### src/rtl/dmem_arbiter_if.sv
// +-----------------------------------------------------------------------------+
// | dmem_arbiter_if : core, DMA and data-memory signal bundle for dmem_arbiter   |
// | Revision 1.0                                                                 |
// +-----------------------------------------------------------------------------+
`default_nettype none

interface dmem_arbiter_if #(
  parameter int AW = 32,
  parameter int DW = 32
);
  // core load/store path
  logic          core_rd;
  logic          core_wr;
  logic [1:0]    core_mode;
  logic [AW-1:0] core_addr;
  logic [DW-1:0] core_wdata;
  logic [DW-1:0] core_rdata;
  logic          core_stall;

  // DMA / loader requester
  logic          dma_req;
  logic          dma_we;
  logic [1:0]    dma_mode;
  logic [AW-1:0] dma_addr;
  logic [DW-1:0] dma_wdata;
  logic          dma_gnt;
  logic [DW-1:0] dma_rdata;
  logic          dma_rvalid;

  // data memory port
  logic          mem_rd;
  logic          mem_wr;
  logic [1:0]    mem_mode;
  logic [AW-1:0] mem_addr;
  logic [DW-1:0] mem_wdata;
  logic [DW-1:0] mem_rdata;

  modport slave (
    input  core_rd, core_wr, core_mode, core_addr, core_wdata,
    output core_rdata, core_stall,
    input  dma_req, dma_we, dma_mode, dma_addr, dma_wdata,
    output dma_gnt, dma_rdata, dma_rvalid,
    output mem_rd, mem_wr, mem_mode, mem_addr, mem_wdata,
    input  mem_rdata
  );

  modport master (
    output core_rd, core_wr, core_mode, core_addr, core_wdata,
    input  core_rdata, core_stall,
    output dma_req, dma_we, dma_mode, dma_addr, dma_wdata,
    input  dma_gnt, dma_rdata, dma_rvalid,
    input  mem_rd, mem_wr, mem_mode, mem_addr, mem_wdata,
    output mem_rdata
  );
endinterface

`default_nettype wire

### src/rtl/dmem_arbiter.sv
// +-----------------------------------------------------------------------------+
// | dmem_arbiter : core-priority data-memory arbiter with forced DMA slots.      |
// | Optional ARB_STATS_EN adds stall/grant cycle counters. STARVE_LIM: 1..15.    |
// | Revision 1.0                                                                 |
// +-----------------------------------------------------------------------------+
`default_nettype none

module dmem_arbiter #(
  parameter int AW         = 32,
  parameter int DW         = 32,
  parameter int STARVE_LIM = 4
) (
  input  logic           clk,
  input  logic           rst,
  dmem_arbiter_if.slave  bus
`ifdef ARB_STATS_EN
  ,
  output logic [31:0]    stat_stall,
  output logic [31:0]    stat_dma
`endif
);

  localparam logic [1:0] OWN_NONE = 2'd0;
  localparam logic [1:0] OWN_CORE = 2'd1;
  localparam logic [1:0] OWN_DMA  = 2'd2;
  localparam logic [3:0] LIM      = 4'(STARVE_LIM);

  logic [1:0]    owner;
  logic          core_act;
  logic          force_dma;
  logic          gnt;
  logic          stall;
  logic          mem_rd_w;
  logic          mem_wr_w;
  logic [1:0]    mem_mode_w;
  logic [AW-1:0] mem_addr_w;
  logic [DW-1:0] mem_wdata_w;

  logic [3:0]    starve_cnt_q, starve_cnt_d;
  logic [DW-1:0] dma_rdata_q,  dma_rdata_d;
  logic          dma_rvalid_q, dma_rvalid_d;

  always_comb begin
    core_act  = bus.core_rd | bus.core_wr;
    force_dma = bus.dma_req & (starve_cnt_q == LIM);
    owner     = OWN_NONE;
    if (bus.dma_req & (!core_act | force_dma)) begin
      owner = OWN_DMA;
    end else if (core_act) begin
      owner = OWN_CORE;
    end
  end

  // A simultaneous core read+write resolves to a write.
  always_comb begin
    mem_rd_w    = 1'b0;
    mem_wr_w    = 1'b0;
    mem_mode_w  = 2'b00;
    mem_addr_w  = {AW{1'b0}};
    mem_wdata_w = {DW{1'b0}};
    gnt         = 1'b0;
    stall       = 1'b0;
    case (owner)
      OWN_CORE: begin
        mem_rd_w    = bus.core_rd & ~bus.core_wr;
        mem_wr_w    = bus.core_wr;
        mem_mode_w  = bus.core_mode;
        mem_addr_w  = bus.core_addr;
        mem_wdata_w = bus.core_wdata;
      end
      OWN_DMA: begin
        mem_rd_w    = ~bus.dma_we;
        mem_wr_w    = bus.dma_we;
        mem_mode_w  = bus.dma_mode;
        mem_addr_w  = bus.dma_addr;
        mem_wdata_w = bus.dma_wdata;
        gnt         = 1'b1;
        stall       = core_act;
      end
      default: begin
      end
    endcase
  end

  always_comb begin
    bus.mem_rd     = mem_rd_w;
    bus.mem_wr     = mem_wr_w;
    bus.mem_mode   = mem_mode_w;
    bus.mem_addr   = mem_addr_w;
    bus.mem_wdata  = mem_wdata_w;
    bus.core_rdata = bus.mem_rdata;
    bus.core_stall = stall;
    bus.dma_gnt    = gnt;
    bus.dma_rdata  = dma_rdata_q;
    bus.dma_rvalid = dma_rvalid_q;
  end

  always_comb begin
    starve_cnt_d = starve_cnt_q;
    if (!bus.dma_req || gnt) begin
      starve_cnt_d = 4'd0;
    end else if (starve_cnt_q != LIM) begin
      starve_cnt_d = starve_cnt_q + 4'd1;
    end
  end

  always_comb begin
    dma_rdata_d  = dma_rdata_q;
    dma_rvalid_d = 1'b0;
    if (gnt && !bus.dma_we) begin
      dma_rdata_d  = bus.mem_rdata;
      dma_rvalid_d = 1'b1;
    end
  end

  always_ff @(posedge clk or negedge rst) begin
    if (!rst) begin
      starve_cnt_q <= 4'd0;
      dma_rdata_q  <= {DW{1'b0}};
      dma_rvalid_q <= 1'b0;
    end else begin
      starve_cnt_q <= starve_cnt_d;
      dma_rdata_q  <= dma_rdata_d;
      dma_rvalid_q <= dma_rvalid_d;
    end
  end

`ifdef ARB_STATS_EN
  logic [31:0] stat_stall_q, stat_stall_d;
  logic [31:0] stat_dma_q,   stat_dma_d;

  always_comb begin
    stat_stall_d = stat_stall_q + {31'd0, stall};
    stat_dma_d   = stat_dma_q + {31'd0, gnt};
  end

  always_ff @(posedge clk or negedge rst) begin
    if (!rst) begin
      stat_stall_q <= 32'd0;
      stat_dma_q   <= 32'd0;
    end else begin
      stat_stall_q <= stat_stall_d;
      stat_dma_q   <= stat_dma_d;
    end
  end

  assign stat_stall = stat_stall_q;
  assign stat_dma   = stat_dma_q;
`endif

endmodule

`default_nettype wire
### src/flat_wrapper.sv
// flat-port wrapper written by rule: the top's interface ports become plain ports
module dmem_arbiter_flat 
#(
  parameter int AW         = 32,
  parameter int DW         = 32,
  parameter int STARVE_LIM = 4
)
  (clk, rst, bus_core_rd, bus_core_wr, bus_core_mode, bus_core_addr, bus_core_wdata, bus_core_rdata, bus_core_stall, bus_dma_req, bus_dma_we, bus_dma_mode, bus_dma_addr, bus_dma_wdata, bus_dma_gnt, bus_dma_rdata, bus_dma_rvalid, bus_mem_rd, bus_mem_wr, bus_mem_mode, bus_mem_addr, bus_mem_wdata, bus_mem_rdata);
  dmem_arbiter_if #(.AW(AW), .DW(DW)) bus_i ();
  input  logic clk;
  input  logic rst;
  input wire logic [$bits(bus_i.core_rd)-1:0] bus_core_rd;
  input wire logic [$bits(bus_i.core_wr)-1:0] bus_core_wr;
  input wire logic [$bits(bus_i.core_mode)-1:0] bus_core_mode;
  input wire logic [$bits(bus_i.core_addr)-1:0] bus_core_addr;
  input wire logic [$bits(bus_i.core_wdata)-1:0] bus_core_wdata;
  output wire logic [$bits(bus_i.core_rdata)-1:0] bus_core_rdata;
  output wire logic [$bits(bus_i.core_stall)-1:0] bus_core_stall;
  input wire logic [$bits(bus_i.dma_req)-1:0] bus_dma_req;
  input wire logic [$bits(bus_i.dma_we)-1:0] bus_dma_we;
  input wire logic [$bits(bus_i.dma_mode)-1:0] bus_dma_mode;
  input wire logic [$bits(bus_i.dma_addr)-1:0] bus_dma_addr;
  input wire logic [$bits(bus_i.dma_wdata)-1:0] bus_dma_wdata;
  output wire logic [$bits(bus_i.dma_gnt)-1:0] bus_dma_gnt;
  output wire logic [$bits(bus_i.dma_rdata)-1:0] bus_dma_rdata;
  output wire logic [$bits(bus_i.dma_rvalid)-1:0] bus_dma_rvalid;
  output wire logic [$bits(bus_i.mem_rd)-1:0] bus_mem_rd;
  output wire logic [$bits(bus_i.mem_wr)-1:0] bus_mem_wr;
  output wire logic [$bits(bus_i.mem_mode)-1:0] bus_mem_mode;
  output wire logic [$bits(bus_i.mem_addr)-1:0] bus_mem_addr;
  output wire logic [$bits(bus_i.mem_wdata)-1:0] bus_mem_wdata;
  input wire logic [$bits(bus_i.mem_rdata)-1:0] bus_mem_rdata;
  assign bus_i.core_rd = bus_core_rd;
  assign bus_i.core_wr = bus_core_wr;
  assign bus_i.core_mode = bus_core_mode;
  assign bus_i.core_addr = bus_core_addr;
  assign bus_i.core_wdata = bus_core_wdata;
  assign bus_core_rdata = bus_i.core_rdata;
  assign bus_core_stall = bus_i.core_stall;
  assign bus_i.dma_req = bus_dma_req;
  assign bus_i.dma_we = bus_dma_we;
  assign bus_i.dma_mode = bus_dma_mode;
  assign bus_i.dma_addr = bus_dma_addr;
  assign bus_i.dma_wdata = bus_dma_wdata;
  assign bus_dma_gnt = bus_i.dma_gnt;
  assign bus_dma_rdata = bus_i.dma_rdata;
  assign bus_dma_rvalid = bus_i.dma_rvalid;
  assign bus_mem_rd = bus_i.mem_rd;
  assign bus_mem_wr = bus_i.mem_wr;
  assign bus_mem_mode = bus_i.mem_mode;
  assign bus_mem_addr = bus_i.mem_addr;
  assign bus_mem_wdata = bus_i.mem_wdata;
  assign bus_i.mem_rdata = bus_mem_rdata;
  dmem_arbiter #(.AW(AW), .DW(DW), .STARVE_LIM(STARVE_LIM)) u_core (.clk(clk), .rst(rst), .bus(bus_i));
endmodule
### config.mk
export PLATFORM = ihp-sg13g2
export DESIGN_NAME = dmem_arbiter_flat
export DESIGN_NICKNAME = d
export VERILOG_FILES = /design/src/rtl/dmem_arbiter_if.sv /design/src/rtl/dmem_arbiter.sv /design/src/flat_wrapper.sv
export SDC_FILE = /design/constraint.sdc
export NUM_CORES = 1
export LEC_CHECK = 0
export BUFFER_PORTS_ARGS = -buffer_cell sg13g2_buf_2
export CORE_UTILIZATION = 42
export CTS_CLUSTER_SIZE = 8
export DETAILED_ROUTE_END_ITERATION = 12
export PLACE_DENSITY = 0.93
export SETUP_SLACK_MARGIN = 0.15
export SLEW_MARGIN = 30
export SYNTH_ARGS = -nofsm -noshare
export SYNTH_HDL_FRONTEND = slang
export SYNTH_SLANG_ARGS = --single-unit
export TNS_END_PERCENT = 5
### constraint.sdc
create_clock -name clk -period 3.26 [get_ports clk]
set_input_delay 0.652 -clock clk [delete_from_list [all_inputs] [get_ports clk]]
set_output_delay 0.652 -clock clk [all_outputs]
set_load 0.05 [all_outputs]
==> results of run 1 <==
[through the flow]
stage | utilization (%) | total power, mW | cells | hold slack, ns
floorplan | - | 1.183 | 291 | 0.3172
global placement | 64.99 | 1.406 | 574 | 0.3088
detailed placement | 64.99 | 1.421 | 574 | 0.3086
CTS | 66.28 | 1.625 | 586 | 0.3222
global route | 66.28 | 1.678 | 586 | 0.3345
finish | 66.28 | 1.621 | 586 | 0.3185
[placed cells by master, fill, tap and decap left out]
cell type / netlist / layout
o21ai_1: 2 / 2
nor2b_2: 1 / 1
and3_1: 66 / 66
buf_2: 5 / 306
nand3_1: 2 / 2
nor2b_1: 2 / 2
a21oi_1: 4 / 4
nand3b_1: 1 / 1
dfrbpq_1: 37 / 37
and2_1: 2 / 2
buf_1: 46 / 37
xor2_1: 1 / 1
inv_1: 0 / 3
xnor2_1: 1 / 1
buf_4: 5 / 9
nor2_1: 4 / 4
or2_1: 2 / 2
nand2b_1: 3 / 3
nor3_1: 1 / 1
nand2_1: 3 / 3
mux2_1: 32 / 32
a21o_1: 67 / 67
[cell families (layout without fill, tap and decap cells)]
| family | Yosys count | after routing | synth area share [%] |
|---|---|---|---|
| simple gates | 87 | 87 | 20.90 |
| compound gates | 73 | 73 | 18.49 |
| buf+inv | 60 | 355 | 11.15 |
| flops | 37 | 37 | 37.01 |
| mux | 32 | 32 | 11.86 |
| xor+xnor | 2 | 2 | 0.5928 |
[where the power goes]
part	total [mW]	switching, mW	internal [mW]
Clock	0.205	0.101	0.104
Combinational	0.658	0.429	0.229
Sequential	0.759	0.0311	0.728
Total	1.62	0.560	1.06
[cell type report]
class / count / area (sq um) / area share (%)
clock inverter: 3 / 16.33 / 0.2165
timing repair buffer: 343 / 3045 / 40.37
multi-input combinational: 194 / 2538 / 33.65
clock buffer: 9 / 130.6 / 1.732
sequential: 37 / 1813 / 24.03
[state kept, by name, summed over array words and instances (netlist names)]
signal / count
u_core.starve_cnt_q: 4
u_core.bus.dma_rvalid: 1
u_core.bus.dma_rdata: 32
[worst max path at each step]
stage | slack [ns] | end | startpoint
detailed placement | 0.72 | bus_mem_addr[7] | bus_core_wr
global route | 0.60 | bus_mem_addr[11] | bus_core_wr
finish | 0.70 | bus_mem_addr[3] | bus_core_wr
global placement | 0.79 | bus_mem_addr[6] | bus_core_wr
CTS | 0.72 | bus_mem_addr[3] | bus_core_wr
floorplan | 1.16 | bus_mem_addr[22] | bus_dma_req
[per-layer routing]
layer   vias up  part of all wire [%]  track usage (%)  wire length, microns
Metal1     1618                     -                -                     -
Metal2     1403                    49            27.39                  8903
Metal3       86                    47            18.90                  8587
Metal4        2                   3.4           0.2965                   611
Metal5        -                 0.066                0                    12
==> impl_metrics.tcl, run 1 <==
set metrics [dict create \
    n_tap_cell 0 \
    drt_iter0_markers 216 \
    ant_nets 0 \
    cts_resized 0 \
    hold_viol_final 0 \
    die_h_microns 143.0 \
    initial_utilization_pct 43.03 \
    cap_violations 0 \
    antenna_found_initial 0 \
    dp_hpwl_microns 16070 \
    drv_slew 0 \
    synth_commonest_cells "a21o_1, and3_1, buf_1, dfrbpq_1, mux2_1" \
    path_class "input port to output pin" \
    vias_per_cell 5.305 \
    grtUsageTotal_pct 11.41 \
    syn_avg_cell_area_sq_um 16.83 \
    grt_overflow 0 \
    final.min_clock_period_ns 2.558 \
    dpl_cell_area_sq_um 7395 \
    ys_seq_area_share_pct 37.01 \
    rsz0062_at_grt "false" \
    syn_nets 461 \
    r2r_end "u_core.bus.dma_rdata[16]" \
    cts_max_path_buffers 2 \
    grt_pass1_wl_microns 25500 \
    synth-seq-cells 37 \
    grt_start_max_net_pins 9 \
    min_from "u_core.bus.dma_rdata[10]" \
    p_per_area_nw_per_um2 214.9 \
    post_drt_wl_per_cell_microns 30.91 \
    synth_cell_types 22 \
    slew_headroom_pct 88.10 \
    arrival_ns 1.91 \
    cp-start-kind "input port" \
    ios 305 \
    synth_top_area_share_pct 37.01 \
    antennaDiodeCount 0 \
    fp.coreArea_sq_um 11380 \
    die-area_sq_um 20440 \
    cp_top_family "buffers and inverters" \
    gp_congestion 0.6648 \
    clk_pin_slew_ns 0.04 \
    grt_pass1_vias 3291 \
    dp_slack_ns 0.7193 \
    r2r_cells 6 \
    ctsHoldBuffers 0 \
    synth.most_common_cell "a21o_1" \
    clock.fmax_ghz 0.3909 \
    synthToLayoutAreaGrowth_pct 54.02 \
    ys_top_cells_by_area "dfrbpq_1, a21o_1, and3_1, mux2_1, buf_1" \
    drt_pass1_iterations 4 \
    cts.sinks 37 \
    endpoint_kind "output pin" \
    setup_viol 0 \
    fin_setup_tns_ns 0 \
    netlist_instances 291 \
    clock_skew_ns 0.003865 \
    final_cell_area_sq_um 7542 \
    n_fill_cell 552 \
    fin_ws_ns 0.7020 \
    cp_slowest_stage_delay_ns 0.20 \
    nNetsFinal 755 \
    crit_buf_inv 5 \
    htree_levels 3 \
    hold_path_class "flip-flop to flip-flop" \
    cts_setup_buffers 0 \
    min_period_over_period_pct 78.47 \
    numCtsBuffers 9 \
    tightest_slew_ns 0.2984 \
    clk_latency_ns 0.22 \
    die_w_microns 143.0 \
    whs_path_depth 1 \
    worstPathMaxFanout 8 \
    cpMaxStageDelayCell "buf_2" \
    wl_microns 18110 \
    synth_flop_cell "dfrbpq_1" \
    cts_tree "done" \
    ff2ff_setup_slack_ns 1.49 \
    status "finished, final reports clean" \
    drive_above_1_share_pct 53.92 \
    leakage_nw 301.6 \
    cp.required_ns 2.61 \
    io_buffers 304 \
    clock-root-buffer "buf_4" \
    syn-cell-area_sq_um 4897 \
    drc_errors 0 \
    yosys_warnings 1 \
    irDropWorstVdd_mv 2.221 \
    crit_top_cell "buf_2" \
    timing.rr.start "u_core.starve_cnt_q[1]" \
    num_rows 28 \
    drv_fanout 0 \
    path_cells "buf_2 > or2_1 > o21ai_1 > buf_2 > buf_1 > buf_1 > and3_1 > a21o_1 > buf_2" \
    cp.depth 9 \
    yosysTopAreaCell "dfrbpq_1" \
    holdPathEnd "u_core.bus.dma_rdata[10]" \
    routed-via-count 3109 \
]
Power figures use the tool's default switching activity.
==> inputs of run 2 (changes only) <==
--- a/config.mk
+++ b/config.mk
@@ -5,11 +5,12 @@
 export SDC_FILE = /design/constraint.sdc
 export NUM_CORES = 1
 export LEC_CHECK = 0
+export ABC_AREA = 1
 export BUFFER_PORTS_ARGS = -buffer_cell sg13g2_buf_2
-export CORE_UTILIZATION = 42
+export CORE_UTILIZATION = 39
 export CTS_CLUSTER_SIZE = 8
 export DETAILED_ROUTE_END_ITERATION = 12
-export PLACE_DENSITY = 0.93
+export PLACE_DENSITY = 0.88
 export SETUP_SLACK_MARGIN = 0.15
 export SLEW_MARGIN = 30
 export SYNTH_ARGS = -nofsm -noshare
==> constraint.sdc (replaced) <==
create_clock -name clk -period 2.4 [get_ports clk]
set_input_delay 0.48 -clock clk [delete_from_list [all_inputs] [get_ports clk]]
set_output_delay 0.48 -clock clk [all_outputs]
set_load 0.05 [all_outputs]
==> run 2 against run 1 <==
Hold slack worse by 0.047 ns. Register-to-register slack got worse by 0.61 ns. Non-clock buffer count grew 9. Count of clock-buffer cells in the layout stayed put. Critical path depth up 1. Die area up 5.0%. Via count is 20% higher. Sequential share of layout area about the same. Combinational power up 26%. Clock skew hardly changed. Sequential cell count stayed put.
==> impl_metrics.tcl, run 2 <==
set metrics [dict create \
    worstPathMaxFanout 8 \
    share_comb_of_total_power_pct 39.1 \
    antenna_found_initial 0 \
    dp_cells 713 \
    synth_comb_area_leader "simple AND/OR/NAND/NOR gates" \
    seqPwrFrac_pct 47.6 \
    cp_top_family "buffers and inverters" \
    fin_setup_tns_ns 0 \
    die_h_microns 146.5 \
    final_cell_mix "buf_2, nand2_1, inv_1, o21ai_1, buf_1" \
    n_tap_cell 0 \
    synth_flop_cell "dfrbpq_1" \
    leakage_nw 339.9 \
    timing.rr.start "u_core.starve_cnt_q[3]" \
    synth_top_area_share_pct 37.36 \
    dp_slack_ns 0.3346 \
    cap_violations 0 \
    synthXorXnorAreaFrac_pct 0.2992 \
    io_buffers 304 \
    htree_levels 3 \
    routed-via-count 3720 \
    seqCellArea_sq_um 1813 \
    yosysTopAreaCell "dfrbpq_1" \
    cpMaxStageDelayCell "buf_2" \
    grt_start_max_net_pins 9 \
    final.min_clock_period_ns 2.071 \
    clock-root-buffer "buf_4" \
    startpoint "bus_dma_req" \
    yosys.area_share.simple_pct 30.03 \
    ctsHoldBuffers 0 \
    syn-cell-area_sq_um 4852 \
    ys_seq_area_share_pct 37.36 \
    initial_utilization_pct 39.92 \
    crit_buf_inv 4 \
    ant_nets 0 \
    antennaDiodeCount 0 \
    layout_commonest_cell "buf_2" \
    multi_input_area_sq_um 2079 \
    synth_compound_area_share_pct 12.53 \
    hold_path_class "flip-flop to flip-flop" \
    p_sw_share_pct 35.61 \
    gp_congestion 0.6706 \
    min_from "u_core.starve_cnt_q[0]" \
    power.switching_mw 0.7531 \
    die_w_microns 146.5 \
    dp_hpwl_microns 16360 \
    syn_nets 592 \
    ios 305 \
    layout.cells.non_filler 725 \
    status "finished, final reports clean" \
    post_drt_wl_per_cell_microns 25.47 \
    clk_pin_slew_ns 0.04 \
    hold_viol_final 0 \
    vias_per_cell 5.131 \
    synth_cell_types 17 \
    die-area_sq_um 21470 \
    arrival_ns 1.59 \
    n_fill_cell 673 \
    cp_slowest_stage_delay_ns 0.18 \
    slew_headroom_pct 90.60 \
    netlist_instances 422 \
    timing.hold.ws_ns 0.2714 \
    wl_microns 18460 \
    drv_fanout 0 \
    path_cells "buf_2 > nand2_1 > nor2b_1 > nand2_2 > nand2_1 > nand2_2 > buf_2 > buf_1 > o21ai_1 > buf_2" \
    synth-seq-cells 37 \
    grt_pass1_vias 3628 \
    syn_avg_cell_area_sq_um 11.50 \
    clk_latency_ns 0.22 \
    cts_resized 0 \
    cp.required_ns 1.92 \
    cts_setup_buffers 0 \
    synth_commonest_cells "nand2_1, inv_1, o21ai_1, buf_1, dfrbpq_1" \
    final_cell_area_sq_um 7557 \
    yosys_warnings 1 \
    rsz0062_at_grt "false" \
    cts_tree "done" \
    numCtsBuffers 9 \
    cts.sinks 37 \
    drive_above_1_share_pct 44.14 \
    p_total_mw 2.115 \
    drc_errors 0 \
    muxShareOfSynthArea_pct 0 \
    fin_ws_ns 0.3294 \
    num_rows 29 \
    endpoint_kind "output pin" \
    ys_top_cells_by_area "dfrbpq_1, nand2_1, o21ai_1, inv_1, nand4_1" \
    p_clk_share_pct 13.3 \
    min_period_over_period_pct 86.28 \
    largest_register_ffs 32 \
    grt_pass1_wl_microns 26890 \
    clock_skew_ns 0.004293 \
    setup_viol 0 \
    tightest_slew_ns 0.2356 \
    path_class "input port to output pin" \
    cp-start-kind "input port" \
    clock.fmax_ghz 0.4829 \
    nNetsFinal 894 \
    grt_overflow 0 \
    synth.most_common_cell "nand2_1" \
    grtUsageTotal_pct 11.20 \
    fp.coreArea_sq_um 12150 \
    drt_iter0_markers 286 \
    cts_max_path_buffers 2 \
    p_per_area_nw_per_um2 279.9 \
    crit_top_cell "buf_2" \
    dpl_cell_area_sq_um 7410 \
    synthToLayoutAreaGrowth_pct 55.76 \
    internal_power_mw 1.361 \
    drt_pass1_iterations 4 \
    utilization_pct 62.17 \
    drv_slew 0 \
    irDropWorstVdd_mv 7.029 \
]
## run 2: cell count changes after synthesis, moves of 5 or more
| cell | previous run | this run |
|---|---|---|
| mux2_1 | 32 | 0 |
| and3_1 | 66 | 0 |
| buf_1 | 46 | 41 |
| inv_1 | 0 | 73 |
| a21o_1 | 67 | 0 |
| buf_2 | 5 | 11 |
| nand2_1 | 3 | 137 |
| nand4_1 | 0 | 32 |
| o21ai_1 | 2 | 67 |
## run 2: per-layer routing
metal	track usage, %	wire length [microns]
Metal3	18.21	8469
Metal4	0.2582	793
Metal5	0	21
Metal2	27.42	9179
## run 2: cells by family (layout without fill, tap and decap cells)
group	after synthesis	after routing
flip-flops	37	37
AND/OR/NAND/NOR	182	182
buffers and inverters	135	438
XOR/XNOR	1	1
AO/OA/AOI/OAI	67	67
## run 2: path summary, 6_finish.rpt
kind                       depth (start not counted)                  endpoint  slack (ns)
max in group asynchronous                          3   u_core.bus.dma_rdata[2]        1.42
min in group asynchronous                          1  u_core.bus.dma_rdata[18]        0.45
max                                               10          bus_mem_wdata[1]        0.33
min                                                1    u_core.starve_cnt_q[0]        0.27
min reg2reg                                        1    u_core.starve_cnt_q[0]        0.27
max reg2reg                                       11   u_core.bus.dma_rdata[8]        0.88
## run 2: power by group through the flow
stage	clock [mW]	combinational [mW]	sequential, mW
after global placement	0	0.812	1.01
after detailed placement	0	0.828	1.02
after CTS	0.285	0.831	1.01
final	0.280	0.828	1.01
after floorplan	0	0.350	1.18
after global routing	0.313	0.873	1.01
## run 2: cell type report
cell class / instances / share of cell area, %
inverter: 74 / 5.354
clock buffer: 9 / 1.729
sequential: 37 / 23.99
timing repair buffer: 352 / 41.20
multi-input combinational: 250 / 27.51
clock inverter: 3 / 0.2161
==> inputs of run 3 (changes only) <==
--- a/config.mk
+++ b/config.mk
@@ -11,7 +11,7 @@
 export CTS_CLUSTER_SIZE = 8
 export DETAILED_ROUTE_END_ITERATION = 12
 export PLACE_DENSITY = 0.88
-export SETUP_SLACK_MARGIN = 0.15
+export SETUP_SLACK_MARGIN = 0.4
 export SLEW_MARGIN = 30
 export SYNTH_ARGS = -nofsm -noshare
 export SYNTH_HDL_FRONTEND = slang
==> run 3 against run 2 <==
Register-to-register slack improved by 0.12 ns. Clock power increased by 3%. Core utilization increased by 1.8 points. Combinational power increased by 3.4%. Final cell count increased by 0.69%. Non-clock buffer count increased by 5. Largest cell class unchanged.
==> impl_metrics.tcl, run 3 (same netlist as run 2, synthesis figures left out) <==
set metrics [dict create \
    antenna_found_initial 0 \
    power.switching_mw 0.7679 \
    holdPathEnd "u_core.starve_cnt_q[0]" \
    synthToLayoutAreaGrowth_pct 60.21 \
    initial_utilization_pct 39.92 \
    min_period_over_period_pct 82.30 \
    r2r_end "u_core.bus.dma_rdata[17]" \
    p_per_area_nw_per_um2 276.2 \
    whs_path_depth 1 \
    antennaDiodeCount 0 \
    worstPathMaxFanout 8 \
    ios 305 \
    hold_viol_final 0 \
    slew_headroom_pct 90.95 \
    multi_input_area_sq_um 2083 \
    die_w_microns 146.5 \
    share_comb_of_total_power_pct 39.9 \
    internal_power_mw 1.379 \
    vias_per_cell 5.174 \
    drt_iter0_markers 243 \
    clock-root-buffer "buf_4" \
    seqPwrFrac_pct 46.8 \
    n_fill_cell 646 \
    grt_pass1_wl_microns 27300 \
    grtUsageTotal_pct 11.53 \
    clock_skew_ns 0.007772 \
    fin_setup_tns_ns 0 \
    grt_use_metal4_pct 0.5380 \
    numCtsBuffers 9 \
    cp.required_ns 1.92 \
    drv_slew 0 \
    grt.busiest_layer "Metal2" \
    cts.sinks 37 \
    final.min_clock_period_ns 1.975 \
    wl_microns 19280 \
    post_drt_wl_per_cell_microns 26.41 \
    io_buffers 304 \
    grt_start_max_net_pins 9 \
    rsz0062_at_grt "true" \
    die-area_sq_um 21470 \
    hold_path_class "flip-flop to flip-flop" \
    routed-via-count 3777 \
    leakage_nw 335.1 \
    dpl_cell_area_sq_um 7399 \
    largest_register_ffs 32 \
    gp_congestion 0.6674 \
    final_cell_area_sq_um 7773 \
    r2r_cells 11 \
    clk_pin_slew_ns 0.04 \
    p_clk_share_pct 13.4 \
    cp-start-kind "input port" \
    drive_above_1_share_pct 45.89 \
    cap_violations 0 \
    fp.coreArea_sq_um 12150 \
    final_cell_mix "buf_2, nand2_1, inv_1, o21ai_1, dfrbpq_1" \
    irDropWorstVdd_mv 2.740 \
    drt_pass1_iterations 4 \
    die_h_microns 146.5 \
    min_from "u_core.starve_cnt_q[0]" \
    endpoint_kind "output pin" \
    cts_max_path_buffers 2 \
    grt_pass1_vias 3771 \
    arrival_ns 1.50 \
    ant_nets 0 \
    grt_overflow 0 \
    clock.fmax_ghz 0.5063 \
    num_rows 29 \
    htree_levels 3 \
    drv_fanout 0 \
    timing.rr.start "u_core.starve_cnt_q[3]" \
    seqCellArea_sq_um 1813 \
    status "finished, final reports clean" \
    tightest_slew_ns 0.2269 \
    cts_tree "done" \
    drc_errors 0 \
    ff2ff_setup_slack_ns 1.00 \
    setup_viol 0 \
    clk_latency_ns 0.22 \
    use_metal3_pct 19.53 \
    dp_hpwl_microns 16650 \
    n_tap_cell 0 \
    nNetsFinal 899 \
    p_sw_share_pct 35.77 \
    layout_commonest_cell "buf_2" \
    path_class "input port to output pin" \
    use_metal2_pct 26.92 \
]
==> run 3: cell types whose count changed in the layout (fill, tap and decap cells not counted), sizes merged <==
cell / delta
buf: +5
==> run 3: how the worst max path moves through the flow <==
stage | start | to | cells past startpoint
final | bus_dma_req | bus_mem_addr[12] | 10
after global routing | bus_dma_req | bus_mem_wdata[26] | 10
after CTS | bus_dma_req | bus_mem_wdata[31] | 12
after detailed placement | bus_dma_req | bus_mem_wdata[25] | 12
after global placement | bus_dma_req | bus_mem_wdata[22] | 12
after floorplan | bus_dma_req | bus_mem_wdata[12] | 10
==> run 3: layer usage <==
metal,part of all wire [%],wire [microns],up-vias
Metal3,48,9289,127
Metal5,0.026,5,-
Metal1,-,-,1922
Metal2,47,9130,1726
Metal4,4.4,856,2
==> run 3: layout make-up <==
type,count,area share [%]
Timing Repair Buffer,357,42.79
Multi-Input combinational cell,250,26.80
Sequential cell,37,23.32
Inverter,74,5.205
Clock buffer,9,1.681
Clock inverter,3,0.2101
==> run 3: per-stage QoR <==
stage	hold WS (ns)	cells	utilization [%]	setup slack [ns]	power (mW)
3_5_place_dp	0.2669	712	60.87	0.2859	1.845
4_1_cts	0.2791	724	62.34	0.3796	2.133
5_1_grt	0.2951	730	63.95	0.3613	2.224
3_3_place_gp	0.2611	712	60.87	0.3632	1.827
6_report	0.2837	730	63.95	0.4248	2.147
2_1_floorplan	0.2455	422	-	0.4137	1.535
==> run 3: what timing repair did <==
item,in CTS,in global routing
hold buffers,0,0
pin swaps,0,4
gates resized for setup,11,33
setup buffers,0,6
setup endpoints to repair,51,57
==> run 3: power groups by stage <==
stage,sequential [mW],clock (mW),combinational (mW)
after floorplan,1.18,0,0.352
after global placement,1.01,0,0.816
after detailed placement,1.01,0,0.832
after CTS,1.00,0.290,0.839
after global routing,1.01,0.314,0.898
final,1.00,0.287,0.856
==> run 3: worst max-delay path: stages <==
cell and delay, ns:
buf_2 0.07, nand2_1 0.05, nor2b_1 0.08, nand2_2 0.08
nand2_2 0.05, nand2_2 0.11, buf_8 0.12, buf_2 0.11
o21ai_1 0.16, buf_4 0.17
